==> config.mk <==
export PLATFORM = asap7
export DESIGN_NAME = combat_referee
export DESIGN_NICKNAME = d
export VERILOG_FILES = /design/src/rtl/combat_referee.sv
export SDC_FILE = /design/constraint.sdc
export NUM_CORES = 1
export LEC_CHECK = 0
export ABC_CLOCK_PERIOD_IN_PS = 695
export BUFFER_PORTS_ARGS = -buffer_cell BUFx2_ASAP7_75t_R
export CORE_UTILIZATION = 29
export CORNER = BC
export DETAILED_ROUTE_END_ITERATION = 10
export PLACE_DENSITY_LB_ADDON = 0.12
export SYNTH_ARGS = -nofsm -noshare
export SYNTH_HDL_FRONTEND = slang
export SYNTH_SLANG_ARGS = --single-unit
==> constraint.sdc <==
# times in ps, capacitances in fF
create_clock -name clk -period 695 [get_ports clk]
set_clock_uncertainty 15 [all_clocks]
set_input_delay 139 -clock clk [delete_from_list [all_inputs] [get_ports clk]]
set_output_delay 139 -clock clk [all_outputs]
set_load 1 [all_outputs]
==> src/rtl/combat_referee.sv <==
// Match referee: hitbox/hurtbox overlap, one-hit-per-attack damage, hit-stun
// timers and the FIGHT -> KO -> OVER round state machine.
module combat_referee #(
    parameter int MAX_HP      = 100,
    parameter int DAMAGE      = 10,
    parameter int STUN_CYCLES = 30,
    parameter int KO_HOLD     = 120,
    parameter int HIT_STATE   = 4
) (
    input  logic        clk,
    input  logic        rst,
    input  logic        restart,
    input  logic [3:0]  p1_state,
    input  logic [3:0]  p2_state,
    input  logic [39:0] p1_hitbox,
    input  logic [39:0] p1_hurtbox,
    input  logic [39:0] p2_hitbox,
    input  logic [39:0] p2_hurtbox,
    output logic [7:0]  p1_hp,
    output logic [7:0]  p2_hp,
    output logic        p1_hit,
    output logic        p2_hit,
    output logic        p1_stun,
    output logic        p2_stun,
    output logic [1:0]  match_state,
    output logic [1:0]  winner,
    output logic        freeze
);

    localparam int SW = (STUN_CYCLES > 1) ? $clog2(STUN_CYCLES + 1) : 1;
    localparam int HW = (KO_HOLD > 1) ? $clog2(KO_HOLD) : 1;

    localparam logic [7:0]    MAX_HP_C  = 8'(MAX_HP);
    localparam logic [7:0]    DAMAGE_C  = 8'(DAMAGE);
    localparam logic [3:0]    HIT_C     = 4'(HIT_STATE);
    localparam logic [SW-1:0] STUN_C    = SW'(STUN_CYCLES);
    localparam logic [HW-1:0] HOLD_LAST = HW'(KO_HOLD - 1);

    typedef enum logic [1:0] {
        ST_FIGHT = 2'd0,
        ST_KO    = 2'd1,
        ST_OVER  = 2'd2,
        ST_RSVD  = 2'd3
    } match_e;

    // Boxes may arrive with either corner first (right-facing hurtboxes have x1 > x2).
    function automatic logic axis_overlap(input logic [9:0] a1, input logic [9:0] a2,
                                          input logic [9:0] b1, input logic [9:0] b2);
        logic [9:0] a_lo, a_hi, b_lo, b_hi;
        a_lo = (a1 < a2) ? a1 : a2;
        a_hi = (a1 < a2) ? a2 : a1;
        b_lo = (b1 < b2) ? b1 : b2;
        b_hi = (b1 < b2) ? b2 : b1;
        return (a_lo <= b_hi) && (b_lo <= a_hi);
    endfunction

    function automatic logic box_overlap(input logic [39:0] a, input logic [39:0] b);
        return axis_overlap(a[39:30], a[29:20], b[39:30], b[29:20]) &&
               axis_overlap(a[19:10], a[9:0],   b[19:10], b[9:0]);
    endfunction

    function automatic logic [7:0] take_damage(input logic [7:0] hp);
        return (hp <= DAMAGE_C) ? 8'd0 : hp - DAMAGE_C;
    endfunction

    match_e        state_q, state_d;
    logic [7:0]    p1_hp_q, p1_hp_d, p2_hp_q, p2_hp_d;
    logic          p1_hit_q, p1_hit_d, p2_hit_q, p2_hit_d;
    logic          p1_stun_q, p1_stun_d, p2_stun_q, p2_stun_d;
    logic [SW-1:0] p1_stun_cnt_q, p1_stun_cnt_d, p2_stun_cnt_q, p2_stun_cnt_d;
    logic          p1_latch_q, p1_latch_d, p2_latch_q, p2_latch_d;
    logic [HW-1:0] hold_q, hold_d;
    logic [1:0]    winner_q, winner_d;
    logic          freeze_q, freeze_d;
    logic          hit_on_p1_s, hit_on_p2_s;

    // Candidate hits: attacker in its live-hitbox state, overlapping, not yet landed.
    always_comb begin
        hit_on_p2_s = (p1_state == HIT_C) && box_overlap(p1_hitbox, p2_hurtbox) &&
                      !p1_latch_q && (state_q == ST_FIGHT);
        hit_on_p1_s = (p2_state == HIT_C) && box_overlap(p2_hitbox, p1_hurtbox) &&
                      !p2_latch_q && (state_q == ST_FIGHT);
    end

    // Next-state logic for health, stun, latches and the round FSM.
    always_comb begin
        state_d       = state_q;
        p1_hp_d       = p1_hp_q;
        p2_hp_d       = p2_hp_q;
        p1_hit_d      = 1'b0;
        p2_hit_d      = 1'b0;
        p1_stun_cnt_d = (p1_stun_cnt_q != '0) ? p1_stun_cnt_q - SW'(1) : '0;
        p2_stun_cnt_d = (p2_stun_cnt_q != '0) ? p2_stun_cnt_q - SW'(1) : '0;
        p1_latch_d    = p1_latch_q;
        p2_latch_d    = p2_latch_q;
        hold_d        = hold_q;
        winner_d      = winner_q;

        case (state_q)
            ST_FIGHT: begin
                if (hit_on_p1_s) begin
                    p1_hp_d       = take_damage(p1_hp_q);
                    p1_hit_d      = 1'b1;
                    p1_stun_cnt_d = STUN_C;
                end else begin
                    p1_hit_d = 1'b0;
                end
                if (hit_on_p2_s) begin
                    p2_hp_d       = take_damage(p2_hp_q);
                    p2_hit_d      = 1'b1;
                    p2_stun_cnt_d = STUN_C;
                end else begin
                    p2_hit_d = 1'b0;
                end
                p1_latch_d = (p1_state != HIT_C) ? 1'b0 : (p1_latch_q | hit_on_p2_s);
                p2_latch_d = (p2_state != HIT_C) ? 1'b0 : (p2_latch_q | hit_on_p1_s);
                if ((p1_hp_d == 8'd0) || (p2_hp_d == 8'd0)) begin
                    state_d = ST_KO;
                    hold_d  = '0;
                    case ({p1_hp_d == 8'd0, p2_hp_d == 8'd0})
                        2'b01:   winner_d = 2'd1;
                        2'b10:   winner_d = 2'd2;
                        2'b11:   winner_d = 2'd3;
                        default: winner_d = 2'd0;
                    endcase
                end else begin
                    state_d = ST_FIGHT;
                end
            end
            ST_KO: begin
                if (hold_q == HOLD_LAST) begin
                    state_d = ST_OVER;
                end else begin
                    hold_d = hold_q + HW'(1);
                end
            end
            ST_OVER: begin
                if (restart) begin
                    state_d       = ST_FIGHT;
                    p1_hp_d       = MAX_HP_C;
                    p2_hp_d       = MAX_HP_C;
                    p1_stun_cnt_d = '0;
                    p2_stun_cnt_d = '0;
                    p1_latch_d    = 1'b0;
                    p2_latch_d    = 1'b0;
                    hold_d        = '0;
                    winner_d      = 2'd0;
                end else begin
                    state_d = ST_OVER;
                end
            end
            default: begin
                state_d       = ST_FIGHT;
                p1_hp_d       = MAX_HP_C;
                p2_hp_d       = MAX_HP_C;
                p1_stun_cnt_d = '0;
                p2_stun_cnt_d = '0;
                p1_latch_d    = 1'b0;
                p2_latch_d    = 1'b0;
                hold_d        = '0;
                winner_d      = 2'd0;
            end
        endcase

        p1_stun_d = (p1_stun_cnt_d != '0);
        p2_stun_d = (p2_stun_cnt_d != '0);
        freeze_d  = (state_d != ST_FIGHT);
    end

    // State and output registers; rst is synchronous and active-low.
    always_ff @(posedge clk) begin
        if (!rst) begin
            state_q       <= ST_FIGHT;
            p1_hp_q       <= MAX_HP_C;
            p2_hp_q       <= MAX_HP_C;
            p1_hit_q      <= 1'b0;
            p2_hit_q      <= 1'b0;
            p1_stun_q     <= 1'b0;
            p2_stun_q     <= 1'b0;
            p1_stun_cnt_q <= '0;
            p2_stun_cnt_q <= '0;
            p1_latch_q    <= 1'b0;
            p2_latch_q    <= 1'b0;
            hold_q        <= '0;
            winner_q      <= 2'd0;
            freeze_q      <= 1'b0;
        end else begin
            state_q       <= state_d;
            p1_hp_q       <= p1_hp_d;
            p2_hp_q       <= p2_hp_d;
            p1_hit_q      <= p1_hit_d;
            p2_hit_q      <= p2_hit_d;
            p1_stun_q     <= p1_stun_d;
            p2_stun_q     <= p2_stun_d;
            p1_stun_cnt_q <= p1_stun_cnt_d;
            p2_stun_cnt_q <= p2_stun_cnt_d;
            p1_latch_q    <= p1_latch_d;
            p2_latch_q    <= p2_latch_d;
            hold_q        <= hold_d;
            winner_q      <= winner_d;
            freeze_q      <= freeze_d;
        end
    end

    assign p1_hp       = p1_hp_q;
    assign p2_hp       = p2_hp_q;
    assign p1_hit      = p1_hit_q;
    assign p2_hit      = p2_hit_q;
    assign p1_stun     = p1_stun_q;
    assign p2_stun     = p2_stun_q;
    assign match_state = state_q;
    assign winner      = winner_q;
    assign freeze      = freeze_q;

endmodule

* Word level (Yosys, flattened, before mapping)
Cells that the tools add are included.
** Word-level totals
- Register bits after elaboration :: 44
- Bits in latches :: 0
- RAM bits :: 0
- Bits in read-only memories :: 0
- Word-level logic and storage cells :: 132
- Memories kept :: 0
** Cells by class
- $add $sub $neg :: 5
- $mul :: 0
- Div/mod/pow operators :: 0
- Magnitude comparators :: 18
- Equal/unequal tests :: 13
- Shifts and indexed selects :: 0
- Muxes and demuxes :: 52
- Bitwise logic cells :: 3
- Reductions and logical operators :: 27
** Operator list (count)
- 10-bit 2-to-1 mux :: 16
- 10-bit <= comparator :: 8
- 10-bit < comparator :: 8
- 8-bit 2-to-1 mux :: 7
- 8-bit case mux with 3 select lines :: 2
- 5-bit 2-to-1 mux :: 6
- 5-bit case mux with 3 select lines :: 2
- 7-bit 2-to-1 mux :: 3
- 7-bit case mux with 3 select lines :: 1
- 5-bit nonzero test :: 4
- 2-bit case mux with 3 select lines :: 3
- 8-bit by 4-bit <= comparator with 1-bit output (second input constant) :: 2
- 8-bit logical NOT :: 2
- 8-bit by 4-bit subtractor with 8-bit output (second input constant) :: 2
- 1-bit logical AND :: 12
- 5-bit by 1-bit subtractor with 5-bit output (second input constant) :: 2
- 4-bit by 3-bit == test with 1-bit output (second input constant) :: 2
- 2-bit 2-to-1 mux :: 4
- 4-bit by 3-bit != test with 1-bit output (second input constant) :: 2
- 7-bit by 1-bit adder with 7-bit output (second input constant) :: 1
- 7-bit == test (second input constant) :: 1
- 2-bit == test (second input constant) :: 3
- 1-bit 2-to-1 mux :: 6
- 1-bit case mux with 3 select lines :: 2
- other kinds (11) :: 17

* Longest topological paths before layout
Gate-level depths: netlist of run 1.
- Word-level depth :: 15
- Depth in mapped cells :: 21
- Depth with buffers taken out :: 16

* Worst setup path before layout of run 1
No wires, ideal clock.
- Kind :: in2reg
- Start :: input port p2_hitbox[18]
- End :: register hold_q[3]
- Setup time :: 10.1 ps
- Data arrival time :: 596.6 ps
- Path slack :: 73.3 ps
- Cell stages on the path :: 19
- Path through :: BUFx2 > AOI221x1 > AND5x2 > OR2x2 > BUFx6f > OR3x1 > OA211x2 > OR4x1 > OR4x1 > OR2x2 > OA33x2 > OR4x1 > BUFx6f > OR5x1 > OA211x2 > OR4x1 > BUFx3 > AO221x1 > OA211x2
** On the way
- Cells in the longest elaborated chain, start to end :: 14
- Elaborated cells between the ends (all ways) :: 16
- Those cells by class :: order compare: 3; eq/ne: 1; mux: 4; reduce/logical: 8
** RTL lines
- from (decl) :: RTL line 17 : input logic [39:0] p2_hitbox,
- 10-bit < comparator :: RTL line 50, 51
- 10-bit 2-to-1 mux (on tied branches) :: RTL line 50, 51
- 10-bit <= comparator :: RTL line 54 : return (a_lo <= b_hi) && (b_lo <= a_hi);
- 1-bit logical AND * :: RTL line 54
- 1-bit logical AND * :: RTL line 58 : return axis_overlap(a[39:30], a[29:20], b[39:30], b[29:20]) &&
- 1-bit logical AND * (2 in a row) :: RTL line 81 : hit_on_p1_s = (p2_state == HIT_C) && box_overlap(p2_hitbox, p1_hurtbox) &&
- 1-bit logical AND * :: RTL line 82 : !p2_latch_q && (state_q == ST_FIGHT);
- 8-bit 2-to-1 mux * :: RTL line 101 : if (hit_on_p1_s) begin
- 8-bit 2-to-1 mux * :: RTL line 99 : case (state_q)
- 8-bit logical NOT * :: RTL line 117 : if ((p1_hp_d == 8'd0) || (p2_hp_d == 8'd0)) begin
- 1-bit logical OR * :: RTL line 117
- 2-bit by 1-bit != test with 1-bit output (no line) *
- 3-bit AND reduction (no line) *
- to (signal assigned) :: RTL line 199 : hold_q <= hold_d;
- to (decl) :: RTL line 72 : logic [HW-1:0] hold_q, hold_d;
Every way passes the cells marked *; elsewhere a longest branch is shown, timed or not. The select of a mux whose other input is x is not followed.
A chain may end at the register's enable or synchronous reset.

* Worst setup path after layout of run 1
- Start :: input port p1_hurtbox[19]
- End :: register freeze_q, in the netlist freeze
** On the way
- Cells in the longest elaborated chain, start to end :: 15
- Elaborated cells between the ends (all ways) :: 17
- Those cells by class :: order compare: 3; mux: 6; reduce/logical: 8
** RTL lines
- from (decl) :: RTL line 16 : input logic [39:0] p1_hurtbox,
- 10-bit < comparator :: RTL line 52, 53
- 10-bit 2-to-1 mux (on tied branches) :: RTL line 53, 52
- 10-bit <= comparator :: RTL line 54
- 1-bit logical AND * :: RTL line 54
- 1-bit logical AND * :: RTL line 58
- 1-bit logical AND * (2 in a row) :: RTL line 81
- 1-bit logical AND * :: RTL line 82
- 8-bit 2-to-1 mux * :: RTL line 101
- 8-bit 2-to-1 mux * :: RTL line 99
- 8-bit logical NOT * :: RTL line 117
- 1-bit logical OR * :: RTL line 117
- 1-bit 2-to-1 mux * :: RTL line 117
- 2-bit case mux with 3 select lines * :: RTL line 99
- 2-bit nonzero test * :: RTL line 167 : freeze_d = (state_d != ST_FIGHT);
- to (signal assigned) :: RTL line 201 : freeze_q <= freeze_d;
- to (decl) :: RTL line 74 : logic freeze_q, freeze_d;
Marks and branches as above.

==> flow_summary.ini, run 1 <==
[status]
status = completed

[route]
drt_wl_total_um = 4075
dr_wl_m3_um = 1921
wire_per_inst_um = 2.506
ant_nets = 0
drt-initial-drc-count = 346
wl_m2_um = 1731
vias_per_cell = 8.049
firstDrtPassIters = 4
vias = 13088
drc = 0
wl_m4_um = 292

[floorplanning]
fp-row-count = 81
die-height_um = 23.95
die_area_um2 = 573.7
initial_utilization_pct = 29.15
die_w_um = 23.95
num_io_pins = 196
core_area_um2 = 479.5

[sta]
final-setup-viol-count = 0
fin_crit_sh_pct = 92.30
setup_tns_ps = 0
timing.final.crit_period_ps = 641.5
hold_violations = 0
rsz0062_at_grt = no
tightestPinTransition_ps = 130.3
max_freq_mhz = 1559
maxSlewHeadroom_pct = 59.28
final_max_slew_viol_count = 0

[place]
portBuffers = 195
place_area_um2 = 156.2
dp_hpwl_um = 3438
dp_cells = 1619
gp_congestion = 0.5821

[logic_synthesis]
syn_avg_cell_area_um2 = 0.1077
syn_inst = 1297
synth_fp_nets = 1468
dominantRegCellSynth = DFFHQNx1
synth-async-reset-ratio_pct = 0
ys_types = 42
syn_area_um2 = 139.7
ys_ff_latch = 44
ys_seq_area_share_pct = 9.181
yosys_warnings = 1

[clock_tree]
cts_num_sinks = 44
root_buffer = BUFx8
post-cts-setup-buffer-count = 0
cts_made_buffers = 5
postCtsHoldBufs = 0
ctsResizeCount = 0
htreeDepth = 2
cts_tree = done
clock_path_buffers = 2
clk_pin_slew_ps = 14
clk_latency_ps = 38

[layout]
multi_input_area_um2 = 115.5
regArea_um2 = 12.83
antennaDiodeCount = 0
mostFrequentLayoutCells = BUFx2, INVx1, AO21x1
design_area_um2 = 157.8
areaGrowthSynthToFinish_pct = 12.90
layout_commonest_cell = BUFx2
nNetsFinal = 1635
final_cells = 1626
drive_above_1_share_pct = 39.69
n_fill_cell = 2505
fin_util_pct = 32.90

[global_route]
grt_pass1_wl_um = 6175
gr-usage-all-layers_pct = 8.129
grt_max_degree = 27
grt-ovfl-total = 0
grt_pass1_vias = 11751

[pwr]
power_leakage_nw = 99.26
powerDensity_nw_per_um2 = 4069
irDropWorstVdd_v = 0.001853
p_total_mw = 0.6419

[setup_path]
cp.arrival_ps = 652
rr_worst_depth = 9
startpoint_type = input pin
path_class = input pin to flop
cp-endpoint = freeze
regToRegEndpoint = freeze
rr_startpoint = p2_latch_q
r2r_setup_slack_ps = 358
end_kind = flop
cp.required_ps = 705
crit_fanout = 14
crit_start = p1_hurtbox[19]

[job]
cap_violations = 0

[hold_path]
hp-class = flop to flop
==> critical path: stages <==
cell	delay, ps
BUFx2	18
XOR2x1	23
AOI221x1	19
AND5x1	40
NOR2x1	19
BUFx3	25
AO21x1	24
OA211x2	29
OR5x1	36
OR4x1	32
OR3x1	21
OA21x2	13
OR4x1	47
OR5x1	38
OA211x2	26
OR4x1	46
OA211x2	36
OAI22x1	11
==> cells in the mapped netlist (12+ instances only) <==
library cell	number	share of area, %
AND2x2	73	4.6
AND3x1	88	5.5
AND4x1	18	1.3
AO21x1	126	7.9
AO221x1	35	3.7
AO22x1	30	2.8
AO32x1	13	1.1
AOI211x1	25	3.1
AOI21x1	30	2.5
AOI221x1	12	1.8
AOI22x1	19	2.0
BUFx2	49	2.6
DFFHQNx1	44	9.2
INVx1	168	5.3
MAJx2	21	2.0
NAND2x1	65	4.1
NOR2x1	35	2.2
NOR3x1	17	2.0
OA211x2	62	5.2
OA21x2	83	6.1
OAI21x1	27	2.3
OR2x2	34	2.1
OR3x1	79	4.9
OR4x1	20	1.5
XNOR2x2	31	3.6
XOR2x2	16	1.8
==> area by class of cell <==
type | count | share of cell area, %
Timing Repair Buffer | 213 | 10.01
Tap cell | 162 | 2.994
Sequential cell | 44 | 8.132
Inverter | 168 | 4.658
Multi-Input combinational cell | 1032 | 73.23
Clock buffer | 7 | 0.9796
==> layer usage <==
layer | track usage, % | part of all wire, % | vias up
M7 | 0 | 0 | -
M6 | 0 | 0 | 0
M5 | 1.737 | 3.2 | 0
M4 | 1.914 | 7.2 | 109
M3 | 16.22 | 47 | 669
M2 | 19.56 | 42 | 7130
M1 | - | - | 5180
==> how the worst min path moves through the flow <==
stage	cells after the start	slack, ps	from	end
after floorplan	1	30	p2_hp[7]	p2_hp[7]
after global placement	1	33	p2_hp[7]	p2_hp[7]
after detailed placement	1	33	p2_hp[7]	p2_hp[7]
after CTS	1	34	p2_hp[7]	p2_hp[7]
after global routing	1	36	p2_hp[7]	p2_hp[7]
final	1	33	p2_hp[7]	p2_hp[7]
==> stage by stage <==
step	setup slack (ps)	hold WS, ps
floorplan	73.26	30.08
global placement	24.85	33.15
detailed placement	21.80	33.05
CTS	59.73	33.60
global route	46.50	36.18
finish	53.54	33.11
==> flip-flops by register name, summed over array words and instances, names as in the netlist, 2 cells and up <==
register,flops
hold_q,7
match_state,2
p1_hp,8
p1_stun_cnt_q,5
p2_hp,8
p2_stun_cnt_q,5
winner,2
==> cells by family (layout without fill, tap and decap cells) <==
group                      Yosys count  after routing  synth area share, %
and+or+nand+nor                    452            452                30.31
xor gates and xnor gates            49             49                5.644
AOI/OAI and AO/OA                  510            510                44.75
buffers and inverters              221            388                8.148
DFF                                 44             44                9.181
adders and majority gates           21             21                1.972
==> power by group <==
| part | internal, mW | total (mW) | switching (mW) |
|---|---|---|---|
| combinational | 0.218 | 0.425 | 0.206 |
| sequential | 0.113 | 0.121 | 0.00861 |
| clock | 0.0615 | 0.0961 | 0.0346 |
| total | 0.392 | 0.642 | 0.249 |
(Power assumes the default switching activity.)
==> inputs of run 2 (changes only) <==
--- a/config.mk
+++ b/config.mk
@@ -7,10 +7,11 @@
 export LEC_CHECK = 0
 export ABC_CLOCK_PERIOD_IN_PS = 695
 export BUFFER_PORTS_ARGS = -buffer_cell BUFx2_ASAP7_75t_R
+export CAP_MARGIN = 30
 export CORE_UTILIZATION = 29
 export CORNER = BC
 export DETAILED_ROUTE_END_ITERATION = 10
-export PLACE_DENSITY_LB_ADDON = 0.12
+export PLACE_DENSITY = 0.52
 export SYNTH_ARGS = -nofsm -noshare
 export SYNTH_HDL_FRONTEND = slang
 export SYNTH_SLANG_ARGS = --single-unit
==> flow_summary.ini, run 2 (synthesized netlist as in run 1, its figures left out) <==
[route]
vias = 13189
drc = 0
drt-initial-drc-count = 321
firstDrtPassIters = 4
drt_wl_total_um = 3933
ant_nets = 0
wire_per_inst_um = 2.419
vias_per_cell = 8.111

[layout]
drive_above_1_share_pct = 39.69
areaGrowthSynthToFinish_pct = 12.54
antennaDiodeCount = 0
nNetsFinal = 1634
multi_input_area_um2 = 115.5
regArea_um2 = 12.83
mostFrequentLayoutCells = BUFx2, INVx1, AO21x1
fin_util_pct = 32.80
n_fill_cell = 2401
layout_commonest_cell = BUFx2

[floorplanning]
num_io_pins = 196
die_w_um = 23.95
core_area_um2 = 479.5
initial_utilization_pct = 29.15
die-height_um = 23.95
fp-row-count = 81
die_area_um2 = 573.7

[sta]
tightestPinTransition_ps = 121.1
hold_violations = 0
final-setup-viol-count = 0
setup_tns_ps = 0
fin_hold_ws_ps = 33.15
fin_crit_sh_pct = 92.67
maxSlewHeadroom_pct = 62.14
timing.final.crit_period_ps = 644.1
final_max_slew_viol_count = 0
max_freq_mhz = 1553
rsz0062_at_grt = no

[clock_tree]
clock_path_buffers = 2
clk_latency_ps = 38
cts_made_buffers = 5
post-cts-setup-buffer-count = 0
htreeDepth = 2
postCtsHoldBufs = 0
root_buffer = BUFx8
cts_tree = done
cts_num_sinks = 44
clk_pin_slew_ps = 12
ctsResizeCount = 0

[setup_path]
startpoint_type = input pin
cp.arrival_ps = 653
cp.required_ps = 704
crit_fanout = 13
end_kind = flop
path_class = input pin to flop

[pwr]
irDropWorstVdd_v = 0.002648
powerDensity_nw_per_um2 = 3931
power_leakage_nw = 98.65

[place]
portBuffers = 195
gp_congestion = 0.5763
dp_hpwl_um = 3279

[global_route]
gr-usage-all-layers_pct = 7.865
grt_pass1_vias = 11917
grt_max_degree = 27
grt_pass1_wl_um = 6056
grt-ovfl-total = 0

[hold_path]
hp-class = flop to flop

[status]
status = completed

[job]
cap_violations = 0
## run 2: layout make-up
| class | instances | share of cell area, % |
|---|---|---|
| clock buffer | 8 | 0.7231 |
| inverter | 168 | 4.672 |
| multi-input combinational | 1032 | 73.46 |
| sequential | 44 | 8.158 |
| tap | 162 | 3.004 |
| timing repair buffer | 212 | 9.984 |
## run 2: per-layer routing
metal  wire, um  vias to the layer above  GRT usage, %
M7            0                        -             0
M6            0                        0             0
M5          111                        0         1.424
M4          312                      108         1.734
M3         1872                      704         15.76
M2         1637                     7199         19.19
M1            -                     5178             -
## run 2: path summary, 6_finish.rpt
check,startpoint,endpoint,slack (ps),cells past startpoint
setup / recovery,p1_hurtbox[19],freeze,51,18
setup reg to reg,p2_latch_q,freeze,359,9
hold / removal,winner[0],winner[0],33,2
hold reg to reg,winner[0],winner[0],33,2
## run 2: where the power goes
part           total [mW]  switching (mW)  internal, mW
logic               0.424           0.206         0.218
clock network      0.0726          0.0328        0.0398
registers           0.122         0.00880         0.113
total               0.618           0.248         0.371
## run 2: worst max-delay path, cell delays in order
cell	delay, ps
BUFx2	18
XOR2x1	23
AOI221x1	19
AND5x1	40
NOR2x1	20
BUFx3	25
AO21x1	23
OA211x2	29
OR5x1	35
OR4x1	33
OR3x1	22
OA21x2	13
OR4x1	47
OR5x1	38
OA211x2	26
OR4x1	46
OA211x2	36
OAI22x1	11
## run 2: stage by stage
step / cells / total power, mW / setup slack, ps / area, um2
after floorplan: 1297 / 0.4778 / 73.26 / 139.7
after global placement: 1618 / 0.5450 / 24.39 / 156.1
after detailed placement: 1618 / 0.5469 / 20.47 / 156.1
after CTS: 1626 / 0.6183 / 57.07 / 157.3
after global routing: 1626 / 0.6403 / 39.40 / 157.3
final: 1626 / 0.6182 / 50.92 / 157.3
==> inputs of run 3 (changes only) <==
--- a/config.mk
+++ b/config.mk
@@ -8,10 +8,13 @@
 export ABC_CLOCK_PERIOD_IN_PS = 695
 export BUFFER_PORTS_ARGS = -buffer_cell BUFx2_ASAP7_75t_R
 export CAP_MARGIN = 30
+export CELL_PAD_IN_SITES_DETAIL_PLACEMENT = 1
+export CELL_PAD_IN_SITES_GLOBAL_PLACEMENT = 2
 export CORE_UTILIZATION = 29
 export CORNER = BC
 export DETAILED_ROUTE_END_ITERATION = 10
-export PLACE_DENSITY = 0.52
+export GPL_TIMING_DRIVEN = 0
+export PLACE_DENSITY = 0.74
 export SYNTH_ARGS = -nofsm -noshare
 export SYNTH_HDL_FRONTEND = slang
 export SYNTH_SLANG_ARGS = --single-unit
==> flow_summary.ini, run 3 (synthesized netlist as in run 1, its figures left out) <==
[place]
portBuffers = 188
gp_congestion = 0.5719
dp_hpwl_um = 3543
place_area_um2 = 158.2

[sta]
final_max_slew_viol_count = 0
rsz0062_at_grt = no
fin_crit_sh_pct = 91.52
max_freq_mhz = 1572
timing.final.crit_period_ps = 636.1
hold_violations = 0
maxSlewHeadroom_pct = 76.67
tightestPinTransition_ps = 74.67
final-setup-viol-count = 0
setup_tns_ps = 0

[floorplanning]
die-height_um = 23.95
initial_utilization_pct = 29.15
die_w_um = 23.95
die_area_um2 = 573.7
fp-row-count = 81
core_area_um2 = 479.5
num_io_pins = 196

[layout]
drive_above_1_share_pct = 40.86
antennaDiodeCount = 0
design_area_um2 = 160.0
nNetsFinal = 1663
areaGrowthSynthToFinish_pct = 14.52
mostFrequentLayoutCells = BUFx2, INVx1, AO21x1
layout_commonest_cell = BUFx2

[route]
ant_nets = 0
vias_per_cell = 8.018
wire_per_inst_um = 2.516
vias = 13269
drt-initial-drc-count = 304
drc = 0
drt_wl_total_um = 4164
firstDrtPassIters = 4

[clock_tree]
cts_made_buffers = 5
clk_latency_ps = 39
ctsResizeCount = 0
post-cts-setup-buffer-count = 0
clock_path_buffers = 2
postCtsHoldBufs = 0
cts_tree = done
cts_num_sinks = 44
root_buffer = BUFx8
htreeDepth = 2
clk_pin_slew_ps = 14

[setup_path]
end_kind = flop
cpMostUsedCell = OR4x1
crit_path_cell_trace = BUFx2 > XOR2x1 > AOI221x1 > AND5x2 > NOR2x1 > NAND2x1 > AOI221x1 > OR4x1 > OR4x1 > OR2x2 > OA33x2 > OR4x1 > BUFx6f > OR5x1 > OA211x2 > OR4x1 > BUFx3 > OA211x2 > OAI22x1
crit_fanout = 10
path_delay_family = simple AND/OR/NAND/NOR gates
cpMaxStageDelayCell = NAND2x1
cp.arrival_ps = 647
startpoint_type = input pin
cp_num_buf_inv = 3
critPathMaxStageDelay_ps = 43
path_class = input pin to flop
cp.required_ps = 706

[pwr]
pwr-share-seq_pct = 18.2
power.share.clock_pct = 16.8
powerDensity_nw_per_um2 = 4138
switching_power_mw = 0.2547
swShare_pct = 38.45
p_total_mw = 0.6623
irDropWorstVdd_v = 0.002501
pwr-share-comb_pct = 65.0
power_leakage_nw = 101.1
p_int_mw = 0.4075

[job]
cap_violations = 0

[global_route]
grt_pass1_vias = 12560
grt_pass1_wl_um = 6382
grt-ovfl-total = 0
gr-usage-all-layers_pct = 8.374
grt_max_degree = 15

[hold_path]
hp-class = flop to flop

[status]
status = completed
## run 3: cell count changes in the layout (fill, tap and decap cells not counted), sizes merged
cell  change
BUF      +29
## run 3: through the flow
stage / util (%) / hold WS (ps) / setup WS (ps) / instances
2_1_floorplan: - / 30.08 / 73.26 / 1297
3_3_place_gp: 32.99 / 33.26 / 17.73 / 1647
3_5_place_dp: 32.99 / 33.28 / 17.70 / 1647
4_1_cts: 33.38 / 33.61 / 59.98 / 1655
5_1_grt: 33.38 / 35.42 / 43.23 / 1655
6_report: 33.38 / 33.22 / 58.92 / 1655
## run 3: per-layer routing
metal  up-vias  GRT usage [%]  routed length (um)
M6           0              0                   0
M2        7357          20.46                1803
M3         581          16.54                1941
M7           -              0                   0
M1        5235              -                   -
M5           0          2.022                 139
M4          96          1.634                 281
## run 3: worst paths after layout
check / endpoint / startpoint / slack, ps / cells after the start
worst min register to register: p2_hp[7] / p2_hp[7] / 33 / 1
worst min-delay path: p2_hp[7] / p2_hp[7] / 33 / 1
worst max register to register: freeze / p2_latch_q / 379 / 11
worst max-delay path: freeze / p2_hitbox[19] / 59 / 19
## run 3: cell type report
type | count | area (um2)
clock buffer | 8 | 1.866
timing repair buffer | 188 | 13.71
fill | 3023 | 319.4
multi-input combinational | 1032 | 115.5
buffer | 53 | 4.039
inverter | 168 | 7.348
tap | 162 | 4.724
sequential | 44 | 12.83
## run 3: power groups by stage
stage	Combinational, mW	Clock [mW]	Sequential (mW)
floorplan	0.355	0	0.123
CTS	0.431	0.113	0.121
finish	0.430	0.111	0.121
global route	0.450	0.115	0.121
detailed placement	0.430	0	0.124
global placement	0.426	0	0.124
